## config.mk

```make
export PLATFORM = asap7
export DESIGN_NAME = fetch_req_queue_flat
export DESIGN_NICKNAME = d
export VERILOG_FILES = /design/src/rtl/fetch_req_queue_if.sv /design/src/rtl/fetch_req_queue.sv /design/src/flat_wrapper.sv
export SDC_FILE = /design/constraint.sdc
export NUM_CORES = 1
export LEC_CHECK = 0
export BUFFER_PORTS_ARGS = -buffer_cell BUFx2_ASAP7_75t_R
export CAP_MARGIN = 20
export CORE_UTILIZATION = 55
export CORNER = TC
export CTS_CLUSTER_DIAMETER = 30
export DETAILED_ROUTE_END_ITERATION = 10
export GPL_ROUTABILITY_DRIVEN = 1
export PLACE_DENSITY = 0.76
export SETUP_SLACK_MARGIN = 2.0
export SKIP_CTS_REPAIR_TIMING = 1
export SYNTH_ARGS = -nofsm -noshare
export SYNTH_HDL_FRONTEND = slang
export SYNTH_SLANG_ARGS = --single-unit
```

## constraint.sdc

```tcl
# times in ps, capacitances in fF
create_clock -name clock -period 690 [get_ports clock]
set_input_delay 34.5 -clock clock [delete_from_list [all_inputs] [get_ports clock]]
set_output_delay 34.5 -clock clock [all_outputs]
set_load 2 [all_outputs]
```

## src/rtl/fetch_req_queue_if.sv

```systemverilog
// Fetch request bundle: pcgen -> fetch_req_queue (PC side) and fetch_req_queue -> icache
// (request side). The queue uses the master modport; pcgen/icache models use slave.
interface fetch_req_queue_if #(
    parameter int VADDR_WIDTH  = 39,
    parameter int ID_WIDTH     = 32,
    parameter int NUM_OF_FETCH = 4
);
    localparam int GROUP_BYTES = 4 * NUM_OF_FETCH;
    localparam int NB_WIDTH    = $clog2(GROUP_BYTES) + 1;

    logic                   pc_valid_in;
    logic [VADDR_WIDTH-1:0] pc_vaddr_in;
    logic [ID_WIDTH-1:0]    pc_id_in;
    logic                   stall_out;
    logic                   ic_req_valid;
    logic                   ic_req_ready;
    logic [VADDR_WIDTH-1:0] ic_req_vaddr;
    logic [NB_WIDTH-1:0]    ic_req_nbytes;
    logic [ID_WIDTH-1:0]    ic_req_id;
    logic                   ic_req_last;

    modport master (
        input  pc_valid_in,
        input  pc_vaddr_in,
        input  pc_id_in,
        input  ic_req_ready,
        output stall_out,
        output ic_req_valid,
        output ic_req_vaddr,
        output ic_req_nbytes,
        output ic_req_id,
        output ic_req_last
    );

    modport slave (
        output pc_valid_in,
        output pc_vaddr_in,
        output pc_id_in,
        output ic_req_ready,
        input  stall_out,
        input  ic_req_valid,
        input  ic_req_vaddr,
        input  ic_req_nbytes,
        input  ic_req_id,
        input  ic_req_last
    );
endinterface

```

## src/rtl/fetch_req_queue.sv

```systemverilog
// Fetch request queue: buffers fetch-group PCs from pcgen, splits groups that cross an
// icache line into two tagged requests, and back-pressures pcgen through stall_out.
module fetch_req_queue #(
    parameter int DEPTH        = 4,
    parameter int VADDR_WIDTH  = 39,
    parameter int ID_WIDTH     = 32,
    parameter int NUM_OF_FETCH = 4,
    parameter int LINE_BYTES   = 64
) (
    input  logic              clock,
    input  logic              reset,
    input  logic              flush_in,
    output logic              overflow_err,
    fetch_req_queue_if.master req_if
);

    localparam int GROUP_BYTES = 4 * NUM_OF_FETCH;
    localparam int NB_WIDTH    = $clog2(GROUP_BYTES) + 1;
    localparam int PTR_WIDTH   = $clog2(DEPTH);
    localparam int CNT_WIDTH   = $clog2(DEPTH + 1);
    localparam int LINE_WIDTH  = $clog2(LINE_BYTES);
    localparam int OFF_WIDTH   = LINE_WIDTH + 1;

    typedef enum logic [1:0] {
        IDLE = 2'd0,
        REQ0 = 2'd1,
        REQ1 = 2'd2
    } state_e;

    state_e                 state_q, state_d;
    logic [PTR_WIDTH-1:0]   head_q, head_d;
    logic [PTR_WIDTH-1:0]   tail_q, tail_d;
    logic [CNT_WIDTH-1:0]   count_q, count_d;
    logic [VADDR_WIDTH-1:0] vaddr_mem_q [DEPTH];
    logic [VADDR_WIDTH-1:0] vaddr_mem_d [DEPTH];
    logic [ID_WIDTH-1:0]    id_mem_q [DEPTH];
    logic [ID_WIDTH-1:0]    id_mem_d [DEPTH];
    logic                   req_valid_q, req_valid_d;
    logic [VADDR_WIDTH-1:0] req_vaddr_q, req_vaddr_d;
    logic [NB_WIDTH-1:0]    req_nbytes_q, req_nbytes_d;
    logic [ID_WIDTH-1:0]    req_id_q, req_id_d;
    logic                   req_last_q, req_last_d;
    logic                   overflow_q, overflow_d;

    logic                   accept;
    logic                   pop;
    logic                   push;
    logic                   full;
    logic                   advance;
    logic                   load_ok;
    logic [VADDR_WIDTH-1:0] load_vaddr;
    logic [ID_WIDTH-1:0]    load_id;
    logic [OFF_WIDTH-1:0]   load_off;
    logic                   load_cross;
    logic [NB_WIDTH-1:0]    load_nbytes;

    always_ff @(posedge clock or negedge reset) begin
        if (!reset) begin
            state_q      <= IDLE;
            head_q       <= '0;
            tail_q       <= '0;
            count_q      <= '0;
            req_valid_q  <= 1'b0;
            req_vaddr_q  <= '0;
            req_nbytes_q <= '0;
            req_id_q     <= '0;
            req_last_q   <= 1'b0;
            overflow_q   <= 1'b0;
            for (int i = 0; i < DEPTH; i++) begin
                vaddr_mem_q[i] <= '0;
                id_mem_q[i]    <= '0;
            end
        end else begin
            state_q      <= state_d;
            head_q       <= head_d;
            tail_q       <= tail_d;
            count_q      <= count_d;
            req_valid_q  <= req_valid_d;
            req_vaddr_q  <= req_vaddr_d;
            req_nbytes_q <= req_nbytes_d;
            req_id_q     <= req_id_d;
            req_last_q   <= req_last_d;
            overflow_q   <= overflow_d;
            vaddr_mem_q  <= vaddr_mem_d;
            id_mem_q     <= id_mem_d;
        end
    end

    always_comb begin
        state_d      = state_q;
        head_d       = head_q;
        tail_d       = tail_q;
        count_d      = count_q;
        vaddr_mem_d  = vaddr_mem_q;
        id_mem_d     = id_mem_q;
        req_valid_d  = req_valid_q;
        req_vaddr_d  = req_vaddr_q;
        req_nbytes_d = req_nbytes_q;
        req_id_d     = req_id_q;
        req_last_d   = req_last_q;
        overflow_d   = overflow_q;

        // The head entry leaves the queue only when its last request is accepted.
        accept = req_valid_q & req_if.ic_req_ready & ~flush_in;
        pop    = accept & req_last_q;
        full   = (count_q == CNT_WIDTH'(DEPTH));
        push   = req_if.pc_valid_in & ~flush_in & (~full | pop);

        if (req_if.pc_valid_in & ~flush_in & full & ~pop) begin
            overflow_d = 1'b1;
        end

        if (push) begin
            vaddr_mem_d[tail_q] = req_if.pc_vaddr_in;
            id_mem_d[tail_q]    = req_if.pc_id_in;
            tail_d              = tail_q + PTR_WIDTH'(1);
        end
        if (pop) begin
            head_d = head_q + PTR_WIDTH'(1);
        end
        count_d = count_q + CNT_WIDTH'(push) - CNT_WIDTH'(pop);

        // Next REQ0 comes from an entry already stored, never from a same-cycle push.
        load_ok     = pop ? (count_q > CNT_WIDTH'(1)) : (count_q != '0);
        load_vaddr  = vaddr_mem_q[head_d];
        load_id     = id_mem_q[head_d];
        load_off    = {1'b0, load_vaddr[LINE_WIDTH-1:0]};
        load_cross  = (load_off + OFF_WIDTH'(GROUP_BYTES)) > OFF_WIDTH'(LINE_BYTES);
        load_nbytes = load_cross ? NB_WIDTH'(OFF_WIDTH'(LINE_BYTES) - load_off)
                                 : NB_WIDTH'(GROUP_BYTES);

        case (state_q)
            IDLE:    advance = 1'b1;
            REQ0:    advance = pop;
            REQ1:    advance = accept;
            default: advance = 1'b1;
        endcase

        if ((state_q == REQ0) && accept && !req_last_q) begin
            state_d      = REQ1;
            req_valid_d  = 1'b1;
            req_vaddr_d  = {req_vaddr_q[VADDR_WIDTH-1:LINE_WIDTH], {LINE_WIDTH{1'b0}}}
                           + VADDR_WIDTH'(LINE_BYTES);
            req_nbytes_d = NB_WIDTH'(GROUP_BYTES) - req_nbytes_q;
            req_id_d     = req_id_q + ID_WIDTH'(1);
            req_last_d   = 1'b1;
        end else if (advance) begin
            if (load_ok) begin
                state_d      = REQ0;
                req_valid_d  = 1'b1;
                req_vaddr_d  = load_vaddr;
                req_nbytes_d = load_nbytes;
                req_id_d     = load_id;
                req_last_d   = ~load_cross;
            end else begin
                state_d     = IDLE;
                req_valid_d = 1'b0;
            end
        end

        if (flush_in) begin
            state_d     = IDLE;
            req_valid_d = 1'b0;
            count_d     = '0;
            head_d      = '0;
            tail_d      = '0;
        end
    end

    // Raised one entry early because pcgen still emits one PC after seeing stall.
    assign req_if.stall_out     = (count_q >= CNT_WIDTH'(DEPTH - 1));
    assign req_if.ic_req_valid  = req_valid_q;
    assign req_if.ic_req_vaddr  = req_vaddr_q;
    assign req_if.ic_req_nbytes = req_nbytes_q;
    assign req_if.ic_req_id     = req_id_q;
    assign req_if.ic_req_last   = req_last_q;
    assign overflow_err         = overflow_q;

endmodule

```

## src/flat_wrapper.sv

```systemverilog
// flat-port wrapper written by rule: the top's interface ports become plain ports
module fetch_req_queue_flat 
#(
    parameter int DEPTH        = 4,
    parameter int VADDR_WIDTH  = 39,
    parameter int ID_WIDTH     = 32,
    parameter int NUM_OF_FETCH = 4,
    parameter int LINE_BYTES   = 64
)
  (clock, reset, flush_in, overflow_err, req_if_pc_valid_in, req_if_pc_vaddr_in, req_if_pc_id_in, req_if_ic_req_ready, req_if_stall_out, req_if_ic_req_valid, req_if_ic_req_vaddr, req_if_ic_req_nbytes, req_if_ic_req_id, req_if_ic_req_last);
  fetch_req_queue_if #(.VADDR_WIDTH(VADDR_WIDTH), .ID_WIDTH(ID_WIDTH), .NUM_OF_FETCH(NUM_OF_FETCH)) req_if_i ();
  input  logic clock;
  input  logic reset;
  input  logic flush_in;
  output logic overflow_err;
  input wire logic [$bits(req_if_i.pc_valid_in)-1:0] req_if_pc_valid_in;
  input wire logic [$bits(req_if_i.pc_vaddr_in)-1:0] req_if_pc_vaddr_in;
  input wire logic [$bits(req_if_i.pc_id_in)-1:0] req_if_pc_id_in;
  input wire logic [$bits(req_if_i.ic_req_ready)-1:0] req_if_ic_req_ready;
  output wire logic [$bits(req_if_i.stall_out)-1:0] req_if_stall_out;
  output wire logic [$bits(req_if_i.ic_req_valid)-1:0] req_if_ic_req_valid;
  output wire logic [$bits(req_if_i.ic_req_vaddr)-1:0] req_if_ic_req_vaddr;
  output wire logic [$bits(req_if_i.ic_req_nbytes)-1:0] req_if_ic_req_nbytes;
  output wire logic [$bits(req_if_i.ic_req_id)-1:0] req_if_ic_req_id;
  output wire logic [$bits(req_if_i.ic_req_last)-1:0] req_if_ic_req_last;
  assign req_if_i.pc_valid_in = req_if_pc_valid_in;
  assign req_if_i.pc_vaddr_in = req_if_pc_vaddr_in;
  assign req_if_i.pc_id_in = req_if_pc_id_in;
  assign req_if_i.ic_req_ready = req_if_ic_req_ready;
  assign req_if_stall_out = req_if_i.stall_out;
  assign req_if_ic_req_valid = req_if_i.ic_req_valid;
  assign req_if_ic_req_vaddr = req_if_i.ic_req_vaddr;
  assign req_if_ic_req_nbytes = req_if_i.ic_req_nbytes;
  assign req_if_ic_req_id = req_if_i.ic_req_id;
  assign req_if_ic_req_last = req_if_i.ic_req_last;
  fetch_req_queue #(.DEPTH(DEPTH), .VADDR_WIDTH(VADDR_WIDTH), .ID_WIDTH(ID_WIDTH), .NUM_OF_FETCH(NUM_OF_FETCH), .LINE_BYTES(LINE_BYTES)) u_core (.clock(clock), .reset(reset), .flush_in(flush_in), .overflow_err(overflow_err), .req_if(req_if_i));
endmodule
```

==> impl_metrics.env, run 1 <==
export IMPL_die_h_um=24.8
export IMPL_violations="max-slew violations"
export IMPL_ys_flop_type="DFFASRHQNx1"
export IMPL_min_path_type="input pin to register"
export IMPL_ys_types=39
export IMPL_ir_worst_vdd_mv=2.96
export IMPL_crit_path_start_kind="register"
export IMPL_yosysWarnings=1
export IMPL_gp_congestion=0.575
export IMPL_synthArstFlopShare=1.00
export IMPL_gr_usage_all_layers=0.123
export IMPL_std_cell_rows=84
export IMPL_outcome="finished with violations"
export IMPL_worstPathArrival_ps=651
export IMPL_crit_fanout=142
export IMPL_hold_violations=0
export IMPL_syn_inst=1975
export IMPL_h_tree_depth=1
export IMPL_final_setup_skew_ps=9.86
export IMPL_slew_headroom=-0.638
export IMPL_syn_area_per_cell_um2=0.145
export IMPL_clk_latency_ps=91
export IMPL_vias=21047
export IMPL_ys_ff_latch=372
export IMPL_grt_pass1_wl_mm=9.92
export IMPL_drt_iter0_markers=622
export IMPL_leakage_nw=221
export IMPL_die_area_um2=615
export IMPL_fill_cells=2727
export IMPL_diodes=0
export IMPL_syn_area_um2=286
export IMPL_synth_common_cells="DFFASRHQNx1 (372), AO21x1 (296), NOR2x1 (229)"
export IMPL_first_global_vias=18281
export IMPL_reg2reg_setup_slack_ps=104
export IMPL_grt_setup_unrepaired="false"
export IMPL_drv_cap=0
export IMPL_routedWlPerCell_um=2.34
export IMPL_path_clk_slew_ps=21
export IMPL_die_w_um=24.8
export IMPL_syn2layout_area_growth_pct=16.6
export IMPL_synth_top_area_share=0.493
export IMPL_drv_slew=168
export IMPL_clock_path_buffers=3
export IMPL_wirelength_mm=6.51
export IMPL_clk_root_buffer_cell="BUFx8"
export IMPL_seq_area_frac_synth=0.493
export IMPL_drtAntennaViolNets=0
export IMPL_tightest_slew_ps=524
export IMPL_finalSetupTns_ps=0
export IMPL_numCtsBuffers=21
export IMPL_start_util=0.555
export IMPL_final_setup_viol_count=0
export IMPL_powerDensity_nw_per_um2=8830
export IMPL_fin_crit_ps=586
export IMPL_route_detailed_drc=0
export IMPL_core_area_um2=516
export IMPL_io_pin_count=156
export IMPL_end_kind="register"
export IMPL_clock_sinks=372
export IMPL_cts_tree="done"
export IMPL_setup_ws_ps=104
export IMPL_cp_data_required_time_ps=755
export IMPL_setup_worst_path_class="register to register"
export IMPL_grt_max_degree=145
export IMPL_dp_final_hpwl_mm=4.08
export IMPL_synth_area_leader_cell="DFFASRHQNx1"
export IMPL_drive_above_1_share=0.288
export IMPL_period_share=0.849
export IMPL_first_pass_iters=4
export IMPL_synth_area_top_cells="DFFASRHQNx1 (49%), AO21x1 (9.1%), NOR2x1 (7.0%)"
export IMPL_nNetsFinal=2681
export IMPL_port_buffers=155
export IMPL_yosys_cell_count_top_type="DFFASRHQNx1"
export IMPL_fmax_ghz=1.71
export IMPL_via_per_inst=7.56
export IMPL_dp_slack_ps=177
export IMPL_overflow=0
cell families after synthesis:
kind of cell	share of synthesized area
and+or+nand+nor	0.204
DFF	0.493
xor gates and xnor gates	0.00729
buffers and inverters	0.0668
AOI/OAI and AO/OA	0.228
other	0.000153
adders and majority gates	0.000714
layer usage:
metal / wire length, µm / track usage
M2: 2260 / 0.304
M5: 132 / 0.0191
M6: 0 / 0
M7: 0 / 0
M4: 858 / 0.0307
M3: 3260 / 0.252
placed cells by master (no fill, tap or decap), types with 4 or more instances in the layout:
master         n
AOI211x1      10
BUFx16f       18
OR5x1          4
AO32x1         4
BUFx2        358
AND2x2        86
BUFx3         12
BUFx10         7
DFFASRHQNx1  372
OR3x1         88
NAND2x1      153
NOR2x1       229
BUFx8          8
AO21x1       296
BUFx6f        11
AO221x1       40
OA21x2       102
OAI21x1       29
OR4x1         26
XNOR2x2       12
AND4x1         9
INVx1        161
OA33x2         4
TIEHIx1      372
OA211x2      102
AOI221x1       7
OR2x2         16
AOI21x1       11
AND3x1        45
report_power, final:
| part | switching [W] | leakage [nW] | internal, W |
|---|---|---|---|
| logic | 0.000518 | 141 | 0.000663 |
| registers | 0.000252 | 66.9 | 0.00105 |
| clock network | 0.000223 | 12.6 | 0.000240 |
| total | 0.000993 | 221 | 0.00195 |
per-stage QoR:
step / power (W) / instances / util / instance area (µm²) / hold WS [ps]
floorplan: 0.00223 / 2346 / - / 302 / 13.3
global placement: 0.00242 / 2545 / 0.601 / 310 / 51.1
detailed placement: 0.00244 / 2545 / 0.601 / 310 / 50.7
CTS: 0.00289 / 2581 / 0.617 / 318 / -51.7
global route: 0.00304 / 2785 / 0.647 / 333 / -0.728
finish: 0.00294 / 2785 / 0.647 / 333 / 0.124
registers in the layout, indices dropped and copies added, names as in the netlist:
signal,count
u_core.req_if.ic_req_nbytes,5
u_core.req_if.ic_req_last,1
u_core.tail_q,2
u_core.req_if.ic_req_vaddr,39
u_core.count_q,3
u_core.state_q,2
u_core.overflow_err,1
u_core.head_q,2
u_core.req_if.ic_req_valid,1
u_core.vaddr_mem_q,156
u_core.req_if.ic_req_id,32
u_core.id_mem_q,128
worst max-delay path, cell delays in order, from the launching register on:
cell and delay [ps]:
DFFASRHQNx1 68, OR2x2 35, OR3x1 47, AND4x1 36, OR3x1 39, OR3x1 35, BUFx10 34, NAND2x1 70
OA21x2 33
area by class of cell:
class                   count  area (µm²)  area share
multi-input cells        1290         126       0.377
tie cells                 372        16.3      0.0488
clock buffers              30        7.79      0.0233
clock inverters             6       0.539     0.00162
inverters                 162        7.10      0.0213
well taps                 168        4.90      0.0147
flip-flops and latches    372         141       0.423
repair buffers            385        30.0      0.0900
worst paths after layout:
path,from,end,cells after the start
worst max-delay path,u_core.req_if.ic_req_valid,u_core.vaddr_mem_q[29],8
worst min-delay path,req_if_pc_vaddr_in[12],u_core.vaddr_mem_q[90],4
worst max register to register,u_core.req_if.ic_req_valid,u_core.vaddr_mem_q[29],8
worst min register to register,u_core.req_if.ic_req_nbytes[4],u_core.req_if.ic_req_nbytes[4],1
max in group asynchronous,reset,u_core.req_if.ic_req_vaddr[0],6
min in group asynchronous,reset,u_core.id_mem_q[67],5
(Power assumes the default switching activity.)
==> run 2, diff against run 1 <==
--- a/config.mk
+++ b/config.mk
@@ -5,6 +5,7 @@
 export SDC_FILE = /design/constraint.sdc
 export NUM_CORES = 1
 export LEC_CHECK = 0
+export ABC_AREA = 1
 export BUFFER_PORTS_ARGS = -buffer_cell BUFx2_ASAP7_75t_R
 export CAP_MARGIN = 20
 export CORE_UTILIZATION = 55
@@ -12,7 +13,7 @@
 export CTS_CLUSTER_DIAMETER = 30
 export DETAILED_ROUTE_END_ITERATION = 10
 export GPL_ROUTABILITY_DRIVEN = 1
-export PLACE_DENSITY = 0.76
+export PLACE_DENSITY = 0.75
 export SETUP_SLACK_MARGIN = 2.0
 export SKIP_CTS_REPAIR_TIMING = 1
 export SYNTH_ARGS = -nofsm -noshare
==> constraint.sdc (replaced) <==
# times in ps, capacitances in fF
create_clock -name clock -period 610 [get_ports clock]
set_input_delay 30.5 -clock clock [delete_from_list [all_inputs] [get_ports clock]]
set_output_delay 30.5 -clock clock [all_outputs]
set_load 2 [all_outputs]
==> run 2 against run 1 <==
The flow still finishes with violations (max-slew violations). Critical endpoint is now u_core.req_if.ic_req_vaddr[10]. Maximum frequency grew 13%. Clock skew shrank 0.98 ps. Flip-flop and latch count unchanged. Via count is 6.5% higher. Non-clock buffer count increased by 82. Combinational power up 31%. Worst hold slack improved by 3.0 ps. Highest routed layer unchanged. Utilization rose by 0.91 points. Critical path type unchanged. Final cell count increased by 11%. Worst setup slack got worse by 13 ps.
==> impl_metrics.env, run 2 <==
export IMPL_slew_headroom=-0.0787
export IMPL_io_pin_count=156
export IMPL_std_cell_rows=86
export IMPL_synth_compound_area_frac=0.245
export IMPL_seq_area_um2=141
export IMPL_mostFrequentLayoutCell="BUFx2"
export IMPL_multiInputGateArea_um2=139
export IMPL_diodes=0
export IMPL_clk_latency_ps=96
export IMPL_synth_simple_area_share=0.205
export IMPL_tightest_slew_ps=345
export IMPL_end_kind="register"
export IMPL_final_setup_skew_ps=8.88
export IMPL_leakage_nw=246
export IMPL_fmax_ghz=1.93
export IMPL_routedWlPerCell_um=2.29
export IMPL_die_h_um=25.4
export IMPL_via_per_inst=7.27
export IMPL_synth_comb_area_leader="compound AO/OA/AOI/OAI gates"
export IMPL_syn_area_um2=302
export IMPL_power_internal_w=0.00224
export IMPL_die_w_um=25.4
export IMPL_layout_common_cells="BUFx2 (445), DFFASRHQNx1 (372), TIEHIx1 (372), AO21x1 (326), NAND2x1 (260)"
export IMPL_nNetsFinal=2973
export IMPL_route_detailed_drc=0
export IMPL_die_area_um2=647
export IMPL_synth_area_top_cells="DFFASRHQNx1 (47%), AO21x1 (9.4%), NAND2x1 (7.5%)"
export IMPL_switchingPower_w=0.00128
export IMPL_syn2layout_area_growth_pct=17.8
export IMPL_first_pass_iters=4
export IMPL_crit_fanout=42
export IMPL_outcome="finished with violations"
export IMPL_fin_crit_ps=518
export IMPL_yosysWarnings=1
export IMPL_ys_ff_latch=372
export IMPL_min_path_type="input pin to register"
export IMPL_final_setup_viol_count=0
export IMPL_yosys_cell_count_top_type="DFFASRHQNx1"
export IMPL_syn_area_per_cell_um2=0.139
export IMPL_drt_iter0_markers=601
export IMPL_hold_violations=0
export IMPL_h_tree_depth=1
export IMPL_grt_setup_unrepaired="false"
export IMPL_clk_root_buffer_cell="BUFx8"
export IMPL_p_clk_frac=0.155
export IMPL_synthAdderAreaFrac=0.000675
export IMPL_hold_depth=5
export IMPL_ys_types=41
export IMPL_worstPathArrival_ps=586
export IMPL_crit_path_start_kind="register"
export IMPL_powerDensity_nw_per_um2=9890
export IMPL_p_seq_frac=0.408
export IMPL_overflow=0
export IMPL_cts_tree="done"
export IMPL_gr_usage_all_layers=0.125
export IMPL_pwr_share_comb=0.437
export IMPL_ys_flop_type="DFFASRHQNx1"
export IMPL_swShare=0.365
export IMPL_dp_final_hpwl_mm=4.49
export IMPL_ff2ff_path_depth=9
export IMPL_fill_cells=2816
export IMPL_largest_reg_flops=156
export IMPL_numCtsBuffers=22
export IMPL_timing_rr_end="u_core.req_if.ic_req_vaddr[10]"
export IMPL_seq_area_frac_synth=0.467
export IMPL_grt_max_degree=125
export IMPL_drive_above_1_share=0.276
export IMPL_period_share=0.850
export IMPL_syn_inst=2170
export IMPL_start_util=0.557
export IMPL_first_global_vias=18869
export IMPL_r2r_start="u_core.req_if.ic_req_last"
export IMPL_p_total_w=0.00352
export IMPL_finalSetupTns_ps=0
export IMPL_synth_xor_area_frac=0.00849
export IMPL_drtAntennaViolNets=0
export IMPL_drv_cap=0
export IMPL_synth_top_area_share=0.467
export IMPL_clock_path_buffers=3
export IMPL_clock_sinks=372
export IMPL_core_area_um2=543
export IMPL_setup_worst_path_class="register to register"
export IMPL_hold_ws_ps=3.15
export IMPL_ir_worst_vdd_mv=3.80
export IMPL_port_buffers=155
export IMPL_grt_pass1_wl_mm=10.4
export IMPL_wirelength_mm=7.07
export IMPL_drv_slew=34
export IMPL_largest_register="u_core.vaddr_mem_q"
export IMPL_synthArstFlopShare=1.00
export IMPL_hp_start="req_if_pc_vaddr_in[3]"
export IMPL_synth_area_leader_cell="DFFASRHQNx1"
export IMPL_gp_congestion=0.598
export IMPL_violations="max-slew violations"
export IMPL_synth_common_cells="DFFASRHQNx1 (372), AO21x1 (326), NAND2x1 (260)"
export IMPL_cp_data_required_time_ps=678
export IMPL_whs_endpoint="u_core.vaddr_mem_q[42]"
export IMPL_reg2reg_setup_slack_ps=92
export IMPL_path_clk_slew_ps=16
export IMPL_vias=22422
[run 2: cell types whose count changed in the layout (fill, tap and decap cells not counted), sizes merged, moves of 32 or more]
cell   delta
OA21    +101
OAI21    +35
AND2     -38
BUF      +82
OA211    -98
AOI21    +63
INV      +71
NAND2   +112
OR3      -53
AO221    -39
NOR2     +32
[run 2: power by group through the flow]
stage                     logic [W]  registers, W  clock network (W)
after detailed placement    0.00143       0.00145                  0
final                       0.00154       0.00144           0.000546
after CTS                   0.00144       0.00143           0.000545
after floorplan             0.00121       0.00142                  0
after global placement      0.00141       0.00144                  0
after global routing        0.00161       0.00145           0.000566
[run 2: final cells by class]
type / count / area share
well taps: 172 / 0.0141
repair buffers: 467 / 0.100
clock buffers: 30 / 0.0224
multi-input cells: 1429 / 0.389
inverters: 232 / 0.0290
clock inverters: 9 / 0.00344
flip-flops and latches: 372 / 0.396
tie cells: 372 / 0.0457
[run 2: cell families (layout without fill, tap and decap cells)]
logic type                 Yosys count  in the layout
DFF                                372            372
buffers and inverters              368            738
and+or+nand+nor                    685            685
AOI/OAI and AO/OA                  727            727
xor gates and xnor gates            16             16
other                                1            372
adders and majority gates            1              1
[run 2: per-stage QoR]
step	cell area, µm²	cells	setup slack (ps)	util
2_1_floorplan	318	2541	257	-
3_3_place_gp	326	2754	112	0.600
3_5_place_dp	326	2754	101	0.600
4_1_cts	335	2793	97.2	0.617
5_1_grt	356	3083	77.8	0.656
6_report	356	3083	91.6	0.656
[run 2: critical path, cell delays in order, from the launching register on]
cell	delay, ps
DFFASRHQNx1	74
INVx2	26
NAND3x2	38
INVx1	22
OA211x2	40
NOR2x2	14
BUFx3	75
INVx2	101
OA211x2	77
AOI21x1	14
[run 2: worst max-delay path by stage]
stage,from,to,depth (start not counted)
2_1_floorplan,u_core.req_if.ic_req_id[0],u_core.req_if.ic_req_id[29],12
3_3_place_gp,u_core.req_if.ic_req_last,u_core.req_if.ic_req_vaddr[10],9
3_5_place_dp,u_core.req_if.ic_req_last,u_core.req_if.ic_req_vaddr[10],9
4_1_cts,u_core.req_if.ic_req_last,u_core.req_if.ic_req_vaddr[10],9
5_1_grt,u_core.req_if.ic_req_last,u_core.req_if.ic_req_vaddr[10],9
6_report,u_core.req_if.ic_req_last,u_core.req_if.ic_req_vaddr[10],9
[run 2: per-layer routing]
layer,track usage,routed length (µm),vias up
M6,0,0,0
M2,0.321,2540,12378
M3,0.230,3250,1760
M1,-,-,8149
M5,0.0250,123,0
M7,0.000259,0,-
M4,0.0466,1160,135
==> run 3, diff against run 2 <==
==> constraint.sdc (replaced) <==
# times in ps, capacitances in fF
create_clock -name clock -period 510 [get_ports clock]
set_input_delay 25.5 -clock clock [delete_from_list [all_inputs] [get_ports clock]]
set_output_delay 25.5 -clock clock [all_outputs]
set_load 2 [all_outputs]
==> run 3 against run 2 <==
The flow now finishes without violations. First-iteration DRC count down 2.7%. Count of clock-buffer cells in the layout down 2. Global-route usage up 0.091 points. Combinational power up 20%. Wire length down 0.17%. Utilization up 0.38 points. Critical endpoint is now u_core.id_mem_q[127]. Largest power group unchanged.
==> impl_metrics.env, run 3 (synthesized netlist as in run 2, its figures left out) <==
export IMPL_cp_slowest_stage_delay_ps=73
export IMPL_outcome="completed"
export IMPL_io_pin_count=156
export IMPL_m3_wirelength_mm=3.22
export IMPL_worstPathArrival_ps=531
export IMPL_crit_fanout=77
export IMPL_syn2layout_area_growth_pct=18.5
export IMPL_clock_path_buffers=3
export IMPL_die_w_um=25.4
export IMPL_p_clk_frac=0.158
export IMPL_gr_usage_all_layers=0.126
export IMPL_routedWlPerCell_um=2.27
export IMPL_drt_m2_wl_mm=2.50
export IMPL_cp_data_required_time_ps=585
export IMPL_overflow=0
export IMPL_diodes=0
export IMPL_grt_pass1_wl_mm=10.5
export IMPL_fin_crit_ps=456
export IMPL_mostFrequentLayoutCell="BUFx2"
export IMPL_tightest_slew_ps=317
export IMPL_switchingPower_w=0.00155
export IMPL_cp_top_family="simple AND/OR/NAND/NOR gates"
export IMPL_drv_cap=0
export IMPL_cts_tree="done"
export IMPL_first_pass_iters=5
export IMPL_clock_sinks=372
export IMPL_leakage_nw=252
export IMPL_h_tree_depth=1
export IMPL_grt_max_degree=135
export IMPL_powerDensity_nw_per_um2=11800
export IMPL_swShare=0.367
export IMPL_critPathSlowestCell="DFFASRHQNx1"
export IMPL_port_buffers=155
export IMPL_clk_root_buffer_cell="BUFx8"
export IMPL_nNetsFinal=2995
export IMPL_via_per_inst=7.27
export IMPL_drtAntennaViolNets=0
export IMPL_fmax_ghz=2.19
export IMPL_route_detailed_drc=0
export IMPL_final_setup_viol_count=0
export IMPL_pwr_share_comb=0.437
export IMPL_layout_common_cells="BUFx2 (443), DFFASRHQNx1 (372), TIEHIx1 (372), AO21x1 (326), NAND2x1 (260)"
export IMPL_first_global_vias=18834
export IMPL_crit_path_start_kind="register"
export IMPL_reg2reg_setup_slack_ps=54
export IMPL_largest_register="u_core.vaddr_mem_q"
export IMPL_slew_headroom=0.00901
export IMPL_wirelength_mm=7.05
export IMPL_crit_chain="INVx2, NAND3x2, AND4x1, INVx1, AND3x1, NAND2x2, BUFx10, OA21x2, BUFx2"
export IMPL_std_cell_rows=86
export IMPL_drv_slew=0
export IMPL_grt_setup_unrepaired="false"
export IMPL_finalSetupTns_ps=0
export IMPL_largest_reg_flops=156
export IMPL_drive_above_1_share=0.282
export IMPL_hold_violations=0
export IMPL_cp_num_buf_inv=4
export IMPL_vias=22594
export IMPL_period_share=0.895
export IMPL_p_total_w=0.00423
export IMPL_numCtsBuffers=22
export IMPL_start_util=0.557
export IMPL_drt_iter0_markers=585
export IMPL_p_seq_frac=0.405
export IMPL_die_area_um2=647
export IMPL_path_clk_slew_ps=18
export IMPL_clk_latency_ps=95
export IMPL_power_internal_w=0.00268
export IMPL_end_kind="register"
export IMPL_wl_m4_mm=1.19
export IMPL_dp_final_hpwl_mm=4.67
export IMPL_gp_congestion=0.593
export IMPL_ir_worst_vdd_mv=4.11
export IMPL_core_area_um2=543
export IMPL_setup_worst_path_class="register to register"
export IMPL_min_path_type="input pin to asynchronous set/reset pin"
export IMPL_final_setup_skew_ps=10.6
export IMPL_die_h_um=25.4
-- run 3: changes by cell type in the layout (fill, tap and decap cells not counted), sizes merged --
cell | previous run | this run
BUF | 497 | 517
INV | 239 | 244
CKINVDC | 2 | 0
-- run 3: per-stage QoR --
stage / worst slack, ps / area (µm²) / hold WS [ps] / utilization / std cells
after detailed placement: 68.5 / 328 / 53.5 / 0.604 / 2777
after global placement: 74.0 / 328 / 53.3 / 0.604 / 2777
after CTS: 61.9 / 337 / -51.7 / 0.621 / 2817
final: 53.7 / 358 / 2.87 / 0.660 / 3106
after floorplan: 157 / 318 / 4.34 / - / 2541
after global routing: 43.9 / 358 / 0.596 / 0.660 / 3106
-- run 3: final timing paths --
check,from,end,cells past startpoint
setup / recovery,u_core.req_if.ic_req_last,u_core.id_mem_q[127],9
hold / removal,reset,u_core.vaddr_mem_q[127],5
max in group asynchronous,reset,u_core.vaddr_mem_q[31],5
setup reg to reg,u_core.req_if.ic_req_last,u_core.id_mem_q[127],9
min in group clock,req_if_pc_vaddr_in[0],u_core.vaddr_mem_q[78],5
hold reg to reg,u_core.req_if.ic_req_vaddr[17],u_core.req_if.ic_req_vaddr[17],1
-- run 3: cell type report --
type / count / area (µm²)
Clock buffer: 28 / 7.83
Inverter: 232 / 10.3
Fill cell: 2856 / 185
Multi-Input combinational cell: 1429 / 139
Timing Repair Buffer: 489 / 37.8
Clock inverter: 12 / 1.31
Tap cell: 172 / 5.02
Sequential cell: 372 / 141
Tie cell: 372 / 16.3
-- run 3: tightest hold or removal path, stage by stage --
cell and delay [ps]:
BUFx2 13, BUFx2 16, BUFx2 16, BUFx8 25
BUFx10 34
-- run 3: power groups by stage --
| stage | Sequential, W | Clock (W) | Combinational, W |
|---|---|---|---|
| floorplan | 0.00170 | 0 | 0.00144 |
| global placement | 0.00173 | 0 | 0.00170 |
| detailed placement | 0.00173 | 0 | 0.00172 |
| CTS | 0.00171 | 0.000670 | 0.00173 |
| global route | 0.00174 | 0.000696 | 0.00194 |
| finish | 0.00171 | 0.000669 | 0.00185 |
-- run 3: per-layer routing --
layer	part of all wire	up-vias	global-route usage
M4	0.17	134	0.0432
M2	0.35	12419	0.330
M6	0	0	0
M1	-	8194	-
M7	0	-	0.0000865
M3	0.46	1847	0.232
M5	0.019	0	0.0219
